--- src/rtl/global.svh ---
// Core-wide common types shared by every block of the MIPS core.
`ifndef GLOBAL_SVH
`define GLOBAL_SVH

typedef logic [31:0] word_t;

`endif

--- src/rtl/pipe_ctrl_pkg.sv ---
// Shared types and constants for the pipeline sequencing controller.
package pipe_ctrl_pkg;

    `include "global.svh"

    // Which stall source currently owns the pipeline, highest priority last.
    typedef enum logic [2:0] {
        SRC_NONE,
        SRC_FBUSY,
        SRC_LOADUSE,
        SRC_MULDIV,
        SRC_MBUSY,
        SRC_EXC
    } stall_src_t;

    // Mul/div occupancy FSM: RUN while E is free, MDWAIT while a mul/div holds E.
    typedef enum logic {
        RUN,
        MDWAIT
    } md_state_t;

    localparam int DEF_MULT_CYCLES = 4;
    localparam int DEF_DIV_CYCLES  = 32;
    localparam int DEF_CNT_W       = 6;

endpackage

--- src/rtl/pipe_ctrl_muldiv_timer.sv ---
// Mul/div timer: counts the remaining E-stage occupancy of a multi-cycle
// mul/div and flags the last occupied cycle so E can advance on its edge.
module pipe_ctrl_muldiv_timer
    import pipe_ctrl_pkg::*;
#(
    parameter int MULT_CYCLES = DEF_MULT_CYCLES,
    parameter int DIV_CYCLES  = DEF_DIV_CYCLES,
    parameter int CNT_W       = DEF_CNT_W
) (
    input  logic clk,
    input  logic reset,
    input  logic i_start,
    input  logic i_is_div,
    input  logic i_hold,
    input  logic i_clear,
    output logic o_busy,
    output logic o_done
);

    localparam logic [CNT_W-1:0] MULT_LOAD = CNT_W'(MULT_CYCLES - 1);
    localparam logic [CNT_W-1:0] DIV_LOAD  = CNT_W'(DIV_CYCLES - 1);
    localparam logic [CNT_W-1:0] CNT_ONE   = CNT_W'(1);

    md_state_t        r_state;
    md_state_t        w_state_nxt;
    logic [CNT_W-1:0] r_count;
    logic [CNT_W-1:0] w_count_nxt;

    // State and counter registers; reset aborts any mul/div in flight.
    always_ff @(posedge clk or negedge reset) begin
        if (!reset) begin
            r_state <= RUN;
            r_count <= '0;
        end else begin
            r_state <= w_state_nxt;
            r_count <= w_count_nxt;
        end
    end

    // Next state: an exception clears everything, a memory stall freezes it.
    always_comb begin
        w_state_nxt = r_state;
        w_count_nxt = r_count;
        if (i_clear) begin
            w_state_nxt = RUN;
            w_count_nxt = '0;
        end else if (!i_hold) begin
            case (r_state)
                RUN: begin
                    if (i_start) begin
                        w_state_nxt = MDWAIT;
                        w_count_nxt = i_is_div ? DIV_LOAD : MULT_LOAD;
                    end
                end
                MDWAIT: begin
                    if (r_count == CNT_ONE) begin
                        w_state_nxt = RUN;
                        w_count_nxt = '0;
                    end else begin
                        w_count_nxt = r_count - CNT_ONE;
                    end
                end
                default: begin
                    w_state_nxt = RUN;
                    w_count_nxt = '0;
                end
            endcase
        end
    end

    assign o_busy = (r_state == MDWAIT);
    assign o_done = (r_state == MDWAIT) && (r_count == CNT_ONE);

endmodule

--- src/rtl/pipe_ctrl.sv ---
// Pipeline sequencing controller: arbitrates the stall sources into per-stage
// enables/flushes and sequences branch and exception PC redirects.
module pipe_ctrl
    import pipe_ctrl_pkg::*;
#(
    parameter int MULT_CYCLES = DEF_MULT_CYCLES,
    parameter int DIV_CYCLES  = DEF_DIV_CYCLES,
    parameter int CNT_W       = DEF_CNT_W
) (
    input  logic  clk,
    input  logic  reset,
    input  logic  f_busy,
    input  logic  d_load_use,
    input  logic  e_muldiv_start,
    input  logic  e_is_div,
    input  logic  m_busy,
    input  logic  e_redirect,
    input  word_t e_target,
    input  logic  m_exception,
    input  word_t exc_vector,
    output logic  f_en,
    output logic  d_en,
    output logic  e_en,
    output logic  m_en,
    output logic  d_flush,
    output logic  e_flush,
    output logic  m_flush,
    output logic  redirect_valid,
    output word_t redirect_pc,
    output logic  muldiv_busy
);

    logic       w_md_busy;
    logic       w_md_done;
    logic       w_md_stall;
    stall_src_t w_src;
    logic       w_accept;
    logic       w_fire;
    logic       r_pend_valid;
    word_t      r_pend_pc;

    pipe_ctrl_muldiv_timer #(
        .MULT_CYCLES (MULT_CYCLES),
        .DIV_CYCLES  (DIV_CYCLES),
        .CNT_W       (CNT_W)
    ) u_muldiv_timer (
        .clk      (clk),
        .reset    (reset),
        .i_start  (e_muldiv_start),
        .i_is_div (e_is_div),
        .i_hold   (m_busy),
        .i_clear  (m_exception),
        .o_busy   (w_md_busy),
        .o_done   (w_md_done)
    );

    // The last occupied cycle releases E so the result leaves on that edge.
    assign w_md_stall = e_muldiv_start || (w_md_busy && !w_md_done);

    // Fixed-priority selection of the stall source that owns this cycle.
    always_comb begin
        w_src = SRC_NONE;
        if (m_exception) begin
            w_src = SRC_EXC;
        end else if (m_busy) begin
            w_src = SRC_MBUSY;
        end else if (w_md_stall) begin
            w_src = SRC_MULDIV;
        end else if (d_load_use) begin
            w_src = SRC_LOADUSE;
        end else if (f_busy) begin
            w_src = SRC_FBUSY;
        end
    end

    // A branch is taken only when E advances without a higher-priority flush;
    // a pending target is released only once the whole pipe is free to move.
    assign w_accept = e_redirect && ((w_src == SRC_NONE) || (w_src == SRC_FBUSY));
    assign w_fire   = r_pend_valid && (w_src == SRC_NONE);

    // Pending redirect: holds a branch target until the outstanding fetch ends.
    always_ff @(posedge clk or negedge reset) begin
        if (!reset) begin
            r_pend_valid <= 1'b0;
            r_pend_pc    <= '0;
        end else if (m_exception) begin
            r_pend_valid <= 1'b0;
        end else if (w_accept && f_busy) begin
            r_pend_valid <= 1'b1;
            r_pend_pc    <= e_target;
        end else if (w_fire) begin
            r_pend_valid <= 1'b0;
        end
    end

    // Enables, flushes and redirect outputs from the winning stall source.
    always_comb begin
        f_en           = 1'b1;
        d_en           = 1'b1;
        e_en           = 1'b1;
        m_en           = 1'b1;
        d_flush        = 1'b0;
        e_flush        = 1'b0;
        m_flush        = 1'b0;
        redirect_valid = 1'b0;
        redirect_pc    = '0;
        if (!reset) begin
            f_en    = 1'b0;
            d_en    = 1'b0;
            e_en    = 1'b0;
            m_en    = 1'b0;
            d_flush = 1'b1;
            e_flush = 1'b1;
            m_flush = 1'b1;
        end else begin
            case (w_src)
                SRC_EXC: begin
                    d_flush        = 1'b1;
                    e_flush        = 1'b1;
                    m_flush        = 1'b1;
                    redirect_valid = 1'b1;
                    redirect_pc    = exc_vector;
                end
                SRC_MBUSY: begin
                    f_en = 1'b0;
                    d_en = 1'b0;
                    e_en = 1'b0;
                    m_en = 1'b0;
                end
                SRC_MULDIV: begin
                    f_en    = 1'b0;
                    d_en    = 1'b0;
                    e_en    = 1'b0;
                    m_flush = 1'b1;
                end
                SRC_LOADUSE: begin
                    f_en    = 1'b0;
                    d_en    = 1'b0;
                    e_flush = 1'b1;
                end
                SRC_FBUSY: begin
                    f_en    = 1'b0;
                    d_flush = 1'b1;
                end
                default: begin
                end
            endcase
            if (w_accept) begin
                d_flush = 1'b1;
                if (!f_busy) begin
                    redirect_valid = 1'b1;
                    redirect_pc    = e_target;
                end
            end else if (w_fire) begin
                d_flush        = 1'b1;
                redirect_valid = 1'b1;
                redirect_pc    = r_pend_pc;
            end
        end
    end

    assign muldiv_busy = reset && (w_md_busy || e_muldiv_start);

endmodule

--- config.mk ---
export PLATFORM = ihp-sg13g2
export DESIGN_NAME = pipe_ctrl
export DESIGN_NICKNAME = d
export VERILOG_FILES = /design/src/rtl/pipe_ctrl_pkg.sv /design/src/rtl/pipe_ctrl_muldiv_timer.sv /design/src/rtl/pipe_ctrl.sv
export VERILOG_INCLUDE_DIRS = /design/src /design/src/rtl
export SDC_FILE = /design/constraint.sdc
export NUM_CORES = 1
export LEC_CHECK = 0
export BUFFER_PORTS_ARGS = -buffer_cell sg13g2_buf_2
export CORE_MARGIN = 20
export CORE_UTILIZATION = 47
export CTS_CLUSTER_DIAMETER = 200
export DETAILED_ROUTE_END_ITERATION = 8
export PLACE_DENSITY_LB_ADDON = 0.08
export SYNTH_ARGS = -nofsm -noshare
export SYNTH_HDL_FRONTEND = slang
export SYNTH_SLANG_ARGS = --single-unit
--- constraint.sdc ---
create_clock -name clk -period 2 [get_ports clk]
set_clock_uncertainty 0.1 [all_clocks]
set_input_delay 0.6 -clock clk [delete_from_list [all_inputs] [get_ports clk]]
set_output_delay 0.6 -clock clk [all_outputs]
set_load 0.005 [all_outputs]
After elaboration in Yosys (flattened, before gate mapping)
Cells that the tools add are included.
{"block": "op_classes", "bitwise": 2, "muxes": 45, "addsub": 1, "reduce_logical": 20, "n_eq_ne": 8}
{"cell": "2-to-1 mux 32 bit", "count": 5}
{"cell": "2-to-1 mux 1 bit", "count": 29}
{"cell": "2-to-1 mux 6 bit", "count": 4}
{"cell": "one-hot mux 6 bit (2 select lines)", "count": 1}
{"cell": "OR reduction 2 bit", "count": 4}
{"cell": "equality test 3 x 2 -> 1 bit, second input constant", "count": 2}
{"cell": "equality test 3 bit, second input constant", "count": 2}
{"cell": "equality test 6 x 1 -> 1 bit, second input constant", "count": 1}
{"cell": "logical AND 1 bit", "count": 6}
{"cell": "2-to-1 mux 3 bit", "count": 2}
{"cell": "subtractor 6 x 1 -> 6 bit, second input constant", "count": 1}
{"cell": "2-to-1 mux 5 bit", "count": 1}
{"cell": "2-to-1 mux 2 bit", "count": 2}
{"cell": "AND reduction 2 bit", "count": 2}
{"cell": "OR reduction 4 bit", "count": 1}
{"cell": "equality test 3 x 1 -> 1 bit, second input constant", "count": 1}
{"cell": "zero test 3 bit", "count": 1}
{"cell": "logical OR 1 bit", "count": 3}
{"cell": "!= test 3 bit, second input constant", "count": 1}
{"cell": "nonzero test 3 bit", "count": 1}
{"cell": "OR reduction 3 bit", "count": 1}
{"cell": "!= test 2 x 1 -> 1 bit, second input constant", "count": 1}
{"cell": "NOT 1 bit", "count": 2}
{"cell": "one-hot mux 1 bit (2 select lines)", "count": 1}
{"cell": "zero test 1 bit", "count": 1}
{"block": "totals", "inputBits": 73, "reg_bits": 40, "out_inout_bits": 41, "elab_cells": 80}

Depth between registers and ports, before layout
Gate-level depths: netlist (run 1).
{"block": "logic_depth", "depth_word": 14, "ltp_mapped": 8, "depth_no_buf": 4}

Modules after synthesis
From an unflattened synthesis (run 1), not the netlist that was laid out.
{"block": "hier_totals", "hier_cells": 373, "hier_area_um2": 5327.0}
{"module": "pipe_ctrl", "cells_per_inst": 321, "seq_area_each_um2": 1616.6, "area_per_inst_um2": 4590.4, "n_inst": 1}
{"module": "pipe_ctrl_muldiv_timer", "cells_per_inst": 52, "seq_area_each_um2": 342.9, "area_per_inst_um2": 736.6, "n_inst": 1}

Worst setup path after synthesis (run 1)
No wires, ideal clock.
{"block": "synth_path", "path_type": "input to output", "startpoint": "input port m_exception", "endpoint": "output port redirect_pc[23]", "stages": 6, "n_path_buf": 2, "setup_slack_ns": -0.065, "arrival_time_ns": 1.365, "t_required_ns": 1.300, "cell_sequence": "buf_2 or2_1 nor3_2 buf_1 nand3_1 a221oi_1"}
{"block": "synth_between", "elab_chain_cells": 6, "word_cells_on_any_way": 12, "classes_between": "eq/ne: 2; mux: 6; reduce/logical: 4"}
{"item": "start: declaration", "line": "pipe_ctrl.sv:19", "text": "input logic m_exception,"}
{"item": "2-to-1 mux 3 bit (*)", "line": "pipe_ctrl.sv:63", "text": "if (m_exception) begin"}
{"item": "equality test 3 bit (tied with other cells)", "line": "pipe_ctrl.sv:116", "text": "case (w_src)"}
{"item": "2-to-1 mux 32 bit (tied with other cells)", "line": "pipe_ctrl.sv:116"}
{"item": "2-to-1 mux 32 bit (tied with other cells)", "line": "pipe_ctrl.sv:154", "text": "end else if (w_fire) begin"}
{"item": "2-to-1 mux 32 bit (*)", "line": "pipe_ctrl.sv:148", "text": "if (w_accept) begin"}
{"item": "2-to-1 mux 32 bit (*)", "line": "pipe_ctrl.sv:107", "text": "if (!reset) begin"}
{"item": "end: declaration", "line": "pipe_ctrl.sv:29", "text": "output word_t redirect_pc,"}
Mark *: on every way between the ends. The rest lies on a longest branch, timed or not.

Worst setup path after layout (run 1)
{"block": "layout_path", "startpoint": "input port m_exception", "endpoint": "output port redirect_pc[0]"}
The elaborated chain is that of the path after synthesis.

==> results.py, run 1 <==
metrics = {
    "outcome": {
        "outcome": "finished with violations",
        "violated_checks": "negative setup slack",
    },
    "floorplan": {
        "chipHeight_um": 146,
        "floorplan.die.width_um": 146,
        "fp-row-count": 27,
        "core_area_mm2": 0.0108,
        "design.portCount": 114,
        "die_area_mm2": 0.0214,
        "well_tap_count": 0,
        "effective_utilization_at_floorplan": 0.491,
    },
    "drt": {
        "wl_per_cell_um": 27.1,
        "antenna_violating_nets_post_route": 0,
        "post-route-drc-count": 0,
        "dr.first_iter.drc_count": 164,
        "post_drt_via_cell_ratio": 6.05,
        "via_count": 3291,
        "finalWirelength_mm": 14.7,
        "firstDrtPassIters": 4,
    },
    "power_and_ir_drop": {
        "internal_power_mw": 1.66,
        "power.share.clock": 0.164,
        "combinational_power_share": 0.207,
        "p_sw_mw": 0.395,
        "power.density_mw_per_mm2": 271,
        "vdd_drop_max_mv": 3.24,
        "p_sw_frac": 0.193,
        "total_leakage_power_nw": 263,
        "power_mw": 2.05,
        "seq_power_share": 0.630,
    },
    "sta": {
        "grt_setup_unrepaired": "yes",
        "max-slew-margin-rel": 0.903,
        "timing.final.hold_violations": 0,
        "slew_of_the_pin_with_the_lowest_slew_margin_ns": 0.242,
        "final.min_clock_period_ns": 2.25,
        "drv_fanout": 0,
        "timing.final.setup_violations": 37,
        "finalMaxSlewViolations": 0,
        "final_critical_path_setup_slack_ns": -0.252,
        "finalCritPeriodShare": 1.13,
        "achievable-frequency_ghz": 0.444,
        "finalHoldWorstSlack_ns": 0.219,
    },
    "yosys": {
        "synth.top_cells.by_count": "sg13g2_dfrbpq_1, sg13g2_nand2b_1, sg13g2_nand2_1",
        "yosysUniqueCellTypes": 23,
        "combinational_family_with_the_most_area_after_synthesis": "simple AND/OR/NAND/NOR gates",
        "postSynthNetCount": 423,
        "netlist_area_mm2": 0.00531,
        "yosysSeqAreaShare": 0.369,
        "yosys-top-cells-area": "sg13g2_dfrbpq_1, sg13g2_mux2_1, sg13g2_a221oi_1, sg13g2_a21o_1, sg13g2_nand2b_1",
        "synth-simple-area-share": 0.229,
        "xor_and_xnor_area_share_after_synthesis": 0,
        "synthesized_area_fraction_occupied_by_ao_oa_aoi_and_oai_cells": 0.217,
        "synthMostInstantiatedCell": "sg13g2_dfrbpq_1",
        "synth_ff_type": "sg13g2_dfrbpq_1",
        "syn_inst": 350,
        "avgSynthCellArea_um2": 15.2,
        "synth-seq-cells": 40,
        "ys_warn_count": 1,
        "synth.area.mux_share": 0.113,
        "synth_largest_type_area_fraction": 0.369,
        "yosys.area.top_type": "sg13g2_dfrbpq_1",
    },
    "cells_and_area": {
        "n_antenna_cell": 0,
        "final_cell_count_no_fill": 544,
        "final_area_mm2": 0.00759,
        "syn_to_final_growth_pct": 42.9,
        "fill_cells": 522,
        "drive_gt1_frac": 0.364,
        "multiInputGateArea_mm2": 0.00304,
        "layout.area.seq_mm2": 0.00196,
        "fin_nets": 619,
    },
    "flow_run": {
        "maxCapViolCount": 0,
    },
    "placed_design": {
        "gp_routability_congestion": 0.567,
        "number_of_cells_after_detailed_placement": 503,
        "detailed_place.area_mm2": 0.00677,
        "post-dp-hpwl_mm": 11.2,
        "buffer_ports.inserted": 113,
    },
    "setup_path": {
        "cp_slowest_cell": "sg13g2_nor3_2",
        "crit_path_start_kind": "primary input",
        "critical_path.max_stage_delay_ns": 0.19,
        "criticalPathCategory": "primary input to output pin",
        "worst_path_most_repeated_cell": "sg13g2_buf_2",
        "path_max_fanout": 5,
        "cp.arrival_ns": 1.55,
        "crit_path_end_kind": "output pin",
        "timing.critical_path.required_ns": 1.30,
        "path_cells": "buf_16 -> or2_1 -> nor3_2 -> buf_8 -> buf_2 -> nand3_1 -> a221oi_1 -> buf_2",
    },
    "clocking": {
        "clkSinkCount": 40,
        "cts.htree.levels": 3,
        "clock_tree.buffer_depth": 2,
        "insertion_delay_ns": 0.22,
        "cts.reportedPaths.clkPinSlew_ns": 0.04,
        "numCtsBuffers": 9,
        "clock_tree_root": "sg13g2_buf_4",
        "cts_tree": "built",
        "cts_hold_buffers": 0,
    },
    "global_routing": {
        "grt_start_max_net_pins": 9,
        "first_pass_grt_wire_length_mm": 22.0,
        "grt_overflow": 0,
        "global_route.usage.total": 0.0892,
        "via_count_of_the_first_global_routing_pass": 3439,
        "initial_antenna_violation_count": 0,
    },
    "worst_hold_path": {
        "min_path_type": "flop to flop",
    },
}
## flip-flops by register name, indices dropped and copies added (netlist names)
register / flops
r_pend_valid: 1
u_muldiv_timer.r_count: 6
r_pend_pc: 32
u_muldiv_timer.o_busy: 1
## placed cells by master, fill, tap and decap left out, types with 6 or more instances in the layout
master	Yosys	routed
sg13g2_nand2b_1	37	36
sg13g2_o21ai_1	10	10
sg13g2_nand2_1	36	36
sg13g2_a221oi_1	35	35
sg13g2_mux2_1	33	33
sg13g2_buf_4	0	16
sg13g2_buf_2	4	139
sg13g2_a21oi_2	0	6
sg13g2_a21o_1	34	34
sg13g2_dfrbpq_1	40	38
sg13g2_buf_8	4	21
sg13g2_nor2_1	14	13
sg13g2_buf_1	30	52
sg13g2_a21oi_1	12	6
sg13g2_inv_1	7	7
sg13g2_nand3_1	32	32
## metal layers
layer,part of all wire,vias to the layer above,routed length (um),GRT usage
Metal3,0.45,91,6650,0.148
Metal2,0.51,1509,7510,0.213
Metal4,0.039,0,569,0.00366
Metal1,-,1691,-,-
Metal5,0,-,0,0
## power groups by stage
stage / clock network [mW] / logic [mW] / registers (mW)
floorplan: 0 / 0.204 / 1.29
CTS: 0.340 / 0.389 / 1.29
global placement: 0 / 0.354 / 1.30
global route: 0.365 / 0.458 / 1.30
finish: 0.337 / 0.424 / 1.29
detailed placement: 0 / 0.359 / 1.30
## final cells by class
| cell class | count | area share |
|---|---|---|
| multi-input combinational | 265 | 0.401 |
| clock buffer | 9 | 0.0172 |
| inverter | 7 | 0.00502 |
| timing repair buffer | 223 | 0.318 |
| sequential | 40 | 0.259 |
## worst max-delay path, delay by kind of cell
kind	cells	cell delay (ns)
buffers and inverters	4	0.42
AND/OR/NAND/NOR	3	0.39
AO/OA/AOI/OAI	1	0.15
## stage by stage
step	setup TNS (ns)	utilization	setup slack, ns
floorplan	-0.931	-	-0.0303
global placement	-5.18	0.625	-0.180
detailed placement	-6.82	0.625	-0.218
CTS	-5.74	0.678	-0.207
global route	-9.13	0.701	-0.292
finish	-7.49	0.701	-0.252
## kinds of logic after synthesis
group / Yosys count
compound gates: 92
buf+inv: 45
flops: 40
mux: 33
simple gates: 140
## worst paths after layout
check	end	slack, ns	cells past startpoint	startpoint
worst max-delay path	redirect_pc[0]	-0.25	8	m_exception
worst min-delay path	r_pend_pc[2]$_DFFE_PN0P_	0.22	1	r_pend_pc[2]$_DFFE_PN0P_
worst max register to register	r_pend_pc[23]$_DFFE_PN0P_	0.20	8	u_muldiv_timer.r_count[2]$_DFFE_PN0P_
worst min register to register	r_pend_pc[2]$_DFFE_PN0P_	0.22	1	r_pend_pc[2]$_DFFE_PN0P_
max in group asynchronous	r_pend_pc[22]$_DFFE_PN0P_	0.56	4	reset
min in group asynchronous	r_pend_pc[2]$_DFFE_PN0P_	0.68	2	reset
## what timing repair did
item                                    in CTS  in global routing
gates resized for setup                     25                 36
hold endpoints to repair                     0                  0
pin swaps                                   13                 12
endpoints found under the setup margin      37                 41
setup buffers                               30                  8
No activity file was read; power rests on OpenSTA's default activity.
==> inputs of run 2 (changes only) <==
- SLEW_MARGIN: unset -> 40
- SYNTH_HIERARCHICAL: unset -> 1
==> results.py, run 2 <==
metrics = {
    "power_and_ir_drop": {
        "vdd_drop_max_mv": 2.94,
        "power.density_mw_per_mm2": 267,
        "combinational_power_share": 0.199,
        "p_sw_mw": 0.445,
        "power.share.clock": 0.188,
        "seq_power_share": 0.613,
        "p_sw_frac": 0.209,
        "internal_power_mw": 1.69,
        "total_leakage_power_nw": 239,
    },
    "sta": {
        "final_critical_path_setup_slack_ns": -0.407,
        "drv_fanout": 0,
        "timing.final.hold_violations": 0,
        "fin_tns_setup_ns": -13.24,
        "achievable-frequency_ghz": 0.415,
        "grt_setup_unrepaired": "yes",
        "final.min_clock_period_ns": 2.41,
        "finalMaxSlewViolations": 0,
        "timing.final.setup_violations": 41,
        "max-slew-margin-rel": 0.850,
        "slew_of_the_pin_with_the_lowest_slew_margin_ns": 0.375,
        "finalCritPeriodShare": 1.20,
    },
    "outcome": {
        "outcome": "finished with violations",
        "violated_checks": "negative setup slack",
    },
    "yosys": {
        "postSynthNetCount": 446,
        "synth.top_cells.by_count": "sg13g2_o21ai_1, sg13g2_a21oi_1, sg13g2_dfrbpq_1",
        "synth_ff_type": "sg13g2_dfrbpq_1",
        "yosys-top-cells-area": "sg13g2_dfrbpq_1, sg13g2_o21ai_1, sg13g2_a21oi_1, sg13g2_mux2_1, sg13g2_nor2b_1",
        "synth-seq-cells": 40,
        "netlist_area_mm2": 0.00533,
        "synthMostInstantiatedCell": "sg13g2_o21ai_1",
        "ys_warn_count": 4,
        "syn_inst": 373,
        "avgSynthCellArea_um2": 14.3,
        "yosys.area.top_type": "sg13g2_dfrbpq_1",
        "synth_largest_type_area_fraction": 0.368,
        "yosysSeqAreaShare": 0.368,
        "yosysUniqueCellTypes": 27,
    },
    "placed_design": {
        "number_of_cells_after_detailed_placement": 569,
        "gp_routability_congestion": 0.545,
        "post-dp-hpwl_mm": 11.5,
        "buffer_ports.inserted": 113,
    },
    "setup_path": {
        "crit_path_end": "u_muldiv_timer/r_count[0]$_DFFE_PN0P_",
        "reg2regPathDepth": 28,
        "criticalPathCategory": "flop to flop",
        "critical_path_stages": 28,
        "critical_path.startpoint": "u_muldiv_timer/o_busy$_DFFE_PN0P_",
        "critical_path.max_stage_delay_ns": 0.19,
        "worst_path_most_repeated_cell": "sg13g2_buf_1",
        "critical_path.top_delay_family": "buffers and inverters",
        "cp_num_buf_inv": 26,
        "timing.critical_path.required_ns": 1.99,
        "crit_path_start_kind": "flop",
        "path_max_fanout": 2,
        "cp.arrival_ns": 2.39,
        "crit_path_end_kind": "flop",
        "cp_slowest_cell": "sg13g2_dfrbpq_2",
        "worst-r2r-setup-slack_ns": -0.41,
        "r2r-start": "u_muldiv_timer/o_busy$_DFFE_PN0P_",
        "r2r-end": "u_muldiv_timer/r_count[0]$_DFFE_PN0P_",
    },
    "clocking": {
        "cts.reportedPaths.clkPinSlew_ns": 0.04,
        "insertion_delay_ns": 0.23,
        "numCtsBuffers": 9,
        "cts_tree": "built",
        "clock_tree_root": "sg13g2_buf_4",
        "clock_tree.buffer_depth": 2,
        "cts_hold_buffers": 0,
        "cts.htree.levels": 3,
        "clkSinkCount": 40,
    },
    "cells_and_area": {
        "finalCoreUtilization": 0.736,
        "fin_nets": 710,
        "commonest_cells_after_routing_fill_and_taps_aside": "sg13g2_buf_2, sg13g2_buf_1, sg13g2_o21ai_1",
        "syn_to_final_growth_pct": 49.7,
        "final_cell_count_no_fill": 642,
        "largest_register_ff_count": 32,
        "max_flop_register": "r_pend_pc",
        "biggestRegsByFlops": "r_pend_pc x32, u_muldiv_timer/r_count x6",
        "drive_gt1_frac": 0.310,
        "n_antenna_cell": 0,
        "fill_cells": 518,
        "layout.cells.most_common": "sg13g2_buf_2",
    },
    "floorplan": {
        "die_area_mm2": 0.0215,
        "design.portCount": 114,
        "floorplan.die.width_um": 146,
        "well_tap_count": 0,
        "core_area_mm2": 0.0108,
        "chipHeight_um": 146,
        "fp-row-count": 27,
        "effective_utilization_at_floorplan": 0.492,
    },
    "global_routing": {
        "initial_antenna_violation_count": 0,
        "grt_overflow": 0,
        "first_pass_grt_wire_length_mm": 23.2,
        "grt_start_max_net_pins": 9,
        "via_count_of_the_first_global_routing_pass": 3668,
        "global_route.usage.total": 0.0936,
    },
    "drt": {
        "firstDrtPassIters": 4,
        "via_count": 3681,
        "dr.first_iter.drc_count": 225,
        "post-route-drc-count": 0,
        "wl_per_cell_um": 23.9,
        "antenna_violating_nets_post_route": 0,
        "post_drt_via_cell_ratio": 5.73,
        "finalWirelength_mm": 15.4,
    },
    "worst_hold_path": {
        "min_path_type": "flop to flop",
    },
    "flow_run": {
        "maxCapViolCount": 0,
    },
}
==> run 2: final cells by class <==
cell class | instances | area (um^2) | share of cell area
Timing Repair Buffer | 280 | 2640 | 0.332
Inverter | 17 | 98.0 | 0.0123
Multi-Input combinational cell | 289 | 3090 | 0.387
Sequential cell | 40 | 1960 | 0.246
Clock buffer | 16 | 181 | 0.0228
==> run 2: per-stage QoR <==
step	power [mW]	setup slack (ns)	cell area, um^2	hold WS [ns]
global placement	1.69	-0.267	7090	0.209
detailed placement	1.70	-0.292	7090	0.212
floorplan	1.50	-0.0653	5350	0.191
finish	2.13	-0.407	7970	0.225
global route	2.22	-0.525	7970	0.240
CTS	2.12	-0.312	7720	0.225
==> run 2: repair_timing <==
action,CTS,global route
setup buffers,36,27
pin swaps,34,13
endpoints found under the setup margin,36,40
resized for setup,27,23
==> run 2: logic make-up (layout without fill, tap and decap cells) <==
family / Yosys count / in the layout / share of synthesized area
AOI/OAI and AO/OA: 155 / 155 / 0.267
and+or+nand+nor: 102 / 102 / 0.180
buffers and inverters: 44 / 313 / 0.0756
DFF: 40 / 40 / 0.368
muxes: 32 / 32 / 0.109
==> run 2: worst min path at each step <==
stage | start | to | slack, ns | depth (start not counted)
after floorplan | u_muldiv_timer/r_count[4]$_DFFE_PN0P_ | u_muldiv_timer/r_count[4]$_DFFE_PN0P_ | 0.19 | 2
after global placement | r_pend_pc[10]$_DFFE_PN0P_ | r_pend_pc[10]$_DFFE_PN0P_ | 0.21 | 1
after detailed placement | r_pend_pc[9]$_DFFE_PN0P_ | r_pend_pc[9]$_DFFE_PN0P_ | 0.21 | 1
after CTS | r_pend_pc[9]$_DFFE_PN0P_ | r_pend_pc[9]$_DFFE_PN0P_ | 0.22 | 1
after global routing | r_pend_pc[17]$_DFFE_PN0P_ | r_pend_pc[17]$_DFFE_PN0P_ | 0.24 | 1
final | r_pend_pc[4]$_DFFE_PN0P_ | r_pend_pc[4]$_DFFE_PN0P_ | 0.22 | 1
==> run 2: power by group through the flow <==
stage	registers (mW)	logic, mW	clock network [mW]
floorplan	1.30	0.202	0
global route	1.31	0.466	0.444
detailed placement	1.31	0.391	0
global placement	1.31	0.383	0
finish	1.31	0.423	0.402
CTS	1.30	0.408	0.408
==> run 2: per-layer routing <==
layer   wire (um)  share of wire  global-route usage
Metal2       7980           0.52               0.239
Metal4        670          0.044                   0
Metal5          0              0                   0
Metal3       6700           0.44               0.147
==> inputs of run 3 (changes only) <==
- CORE_UTILIZATION: 47 -> 30
==> results.py, run 3 (synthesis results as in run 2) <==
metrics = {
    "outcome": {
        "outcome": "finished with violations",
        "violated_checks": "negative setup slack",
    },
    "floorplan": {
        "fp-row-count": 34,
        "floorplan.die.width_um": 173,
        "effective_utilization_at_floorplan": 0.312,
        "core_area_mm2": 0.0171,
        "die_area_mm2": 0.0300,
        "well_tap_count": 0,
        "chipHeight_um": 173,
        "design.portCount": 114,
    },
    "setup_path": {
        "criticalPathCategory": "flop to output pin",
        "cp_slowest_cell": "sg13g2_dfrbpq_1",
        "critical_path.max_stage_delay_ns": 0.19,
        "cp_num_buf_inv": 3,
        "crit_path_end_kind": "output pin",
        "crit_path_start_kind": "flop",
        "path_cells": "and2_1 -> nand2_2 -> nor4_2 -> nor2b_1 -> or2_2 -> nor4_2 -> buf_4 -> buf_2 -> o21ai_1 -> o21ai_1 -> buf_2",
        "timing.critical_path.required_ns": 1.30,
        "path_max_fanout": 5,
        "critical_path.top_delay_family": "simple AND/OR/NAND/NOR gates",
        "cp.arrival_ns": 1.59,
    },
    "clocking": {
        "insertion_delay_ns": 0.22,
        "cts.reportedPaths.clkPinSlew_ns": 0.04,
        "clkSinkCount": 40,
        "cts.htree.levels": 3,
        "numCtsBuffers": 9,
        "clock_tree.buffer_depth": 2,
        "cts_tree": "built",
        "clock_tree_root": "sg13g2_buf_4",
    },
    "drt": {
        "dr.first_iter.drc_count": 193,
        "firstDrtPassIters": 4,
        "wl_per_cell_um": 25.0,
        "wl_metal4_um": 149,
        "antenna_violating_nets_post_route": 0,
        "post_drt_via_cell_ratio": 5.49,
        "route.layer.metal2.wl_mm": 8.34,
        "finalWirelength_mm": 15.8,
        "routed.top_layer": "Metal4",
        "wire_length_on_metal3_mm": 7.36,
        "post-route-drc-count": 0,
        "via_count": 3474,
    },
    "cells_and_area": {
        "n_antenna_cell": 0,
        "biggestRegsByFlops": "r_pend_pc x32, u_muldiv_timer/r_count x6",
        "max_flop_register": "r_pend_pc",
        "syn_to_final_growth_pct": 50.0,
        "fin_nets": 701,
        "drive_gt1_frac": 0.318,
        "commonest_cells_after_routing_fill_and_taps_aside": "sg13g2_buf_2, sg13g2_buf_1, sg13g2_o21ai_1",
        "layout.cells.most_common": "sg13g2_buf_2",
        "largest_register_ff_count": 32,
    },
    "global_routing": {
        "initial_antenna_violation_count": 0,
        "first_pass_grt_wire_length_mm": 25.2,
        "grt_overflow": 0,
        "global_route.usage.total": 0.0719,
        "grt_start_max_net_pins": 9,
        "via_count_of_the_first_global_routing_pass": 3780,
    },
    "sta": {
        "grt_setup_unrepaired": "yes",
        "finalMaxSlewViolations": 0,
        "timing.final.setup_violations": 38,
        "finalHoldWorstSlack_ns": 0.222,
        "final.min_clock_period_ns": 2.29,
        "drv_fanout": 0,
        "achievable-frequency_ghz": 0.436,
        "timing.final.hold_violations": 0,
        "final_critical_path_setup_slack_ns": -0.295,
        "slew_of_the_pin_with_the_lowest_slew_margin_ns": 0.434,
        "max-slew-margin-rel": 0.827,
        "finalCritPeriodShare": 1.15,
    },
    "flow_run": {
        "maxCapViolCount": 0,
    },
    "power_and_ir_drop": {
        "power.density_mw_per_mm2": 267,
        "total_leakage_power_nw": 616,
        "vdd_drop_max_mv": 2.78,
    },
    "placed_design": {
        "placement.setup.worst_slack_ns": -0.299,
        "buffer_ports.inserted": 113,
        "post-dp-hpwl_mm": 12.4,
        "gp_routability_congestion": 0.554,
    },
    "worst_hold_path": {
        "min_path_type": "flop to flop",
    },
}
run 3: cell types whose count changed in the layout (fill, tap and decap cells not counted), sizes merged:
cell	change
buf	-9
run 3: per-stage QoR:
step	power [mW]	TNS, ns	instances	instance area (um^2)	utilization
2_1_floorplan	1.50	-1.92	373	5350	-
3_3_place_gp	1.72	-7.38	585	7270	0.425
3_5_place_dp	1.72	-8.54	585	7270	0.425
4_1_cts	2.14	-10.77	631	7850	0.459
5_1_grt	2.24	-14.19	633	7990	0.468
6_report	2.13	-9.03	633	7990	0.468
run 3: worst reg2reg max path, delay by kind of cell (launching register included):
| kind | cells | stage delay, ns |
|---|---|---|
| AOI/OAI and AO/OA | 1 | 0.05 |
| buffers and inverters | 21 | 1.45 |
| DFF | 1 | 0.19 |
| and+or+nand+nor | 3 | 0.27 |
run 3: layout make-up:
type / count / area (um^2)
inverter: 17 / 98.0
multi-input combinational: 289 / 3090
fill: 1085 / 9100
clock buffer: 16 / 181
sequential: 40 / 1960
timing repair buffer: 271 / 2650
run 3: repair_timing:
action                                 4_1_cts  5_1_grt
pin swaps                                   30       18
gates resized for setup                     20       26
endpoints found under the hold margin        0        0
hold buffers                                 0        0
setup buffers                               31        8
setup endpoints to repair                   37       41
run 3: worst paths after layout:
| path | from | endpoint | slack [ns] | cells past startpoint |
|---|---|---|---|---|
| worst min register to register | r_pend_pc[6]$_DFFE_PN0P_ | r_pend_pc[6]$_DFFE_PN0P_ | 0.22 | 1 |
| worst min-delay path | r_pend_pc[6]$_DFFE_PN0P_ | r_pend_pc[6]$_DFFE_PN0P_ | 0.22 | 1 |
| min in group asynchronous | reset | r_pend_pc[16]$_DFFE_PN0P_ | 0.71 | 2 |
| worst max-delay path | u_muldiv_timer/r_count[0]$_DFFE_PN0P_ | redirect_pc[12] | -0.29 | 11 |
| worst max register to register | u_muldiv_timer/r_count[0]$_DFFE_PN0P_ | u_muldiv_timer/o_busy$_DFFE_PN0P_ | -0.17 | 25 |
| max in group asynchronous | reset | r_pend_pc[31]$_DFFE_PN0P_ | 0.80 | 3 |
run 3: per-layer routing:
layer	vias to the layer above	GRT usage
Metal1	1863	-
Metal2	1566	0.173
Metal3	45	0.119
Metal4	0	0.00165
Metal5	-	0
run 3: power breakdown:
group	internal, mW	total, mW	switching, mW
Clock	0.204	0.400	0.195
Sequential	1.25	1.31	0.0524
Combinational	0.233	0.428	0.195
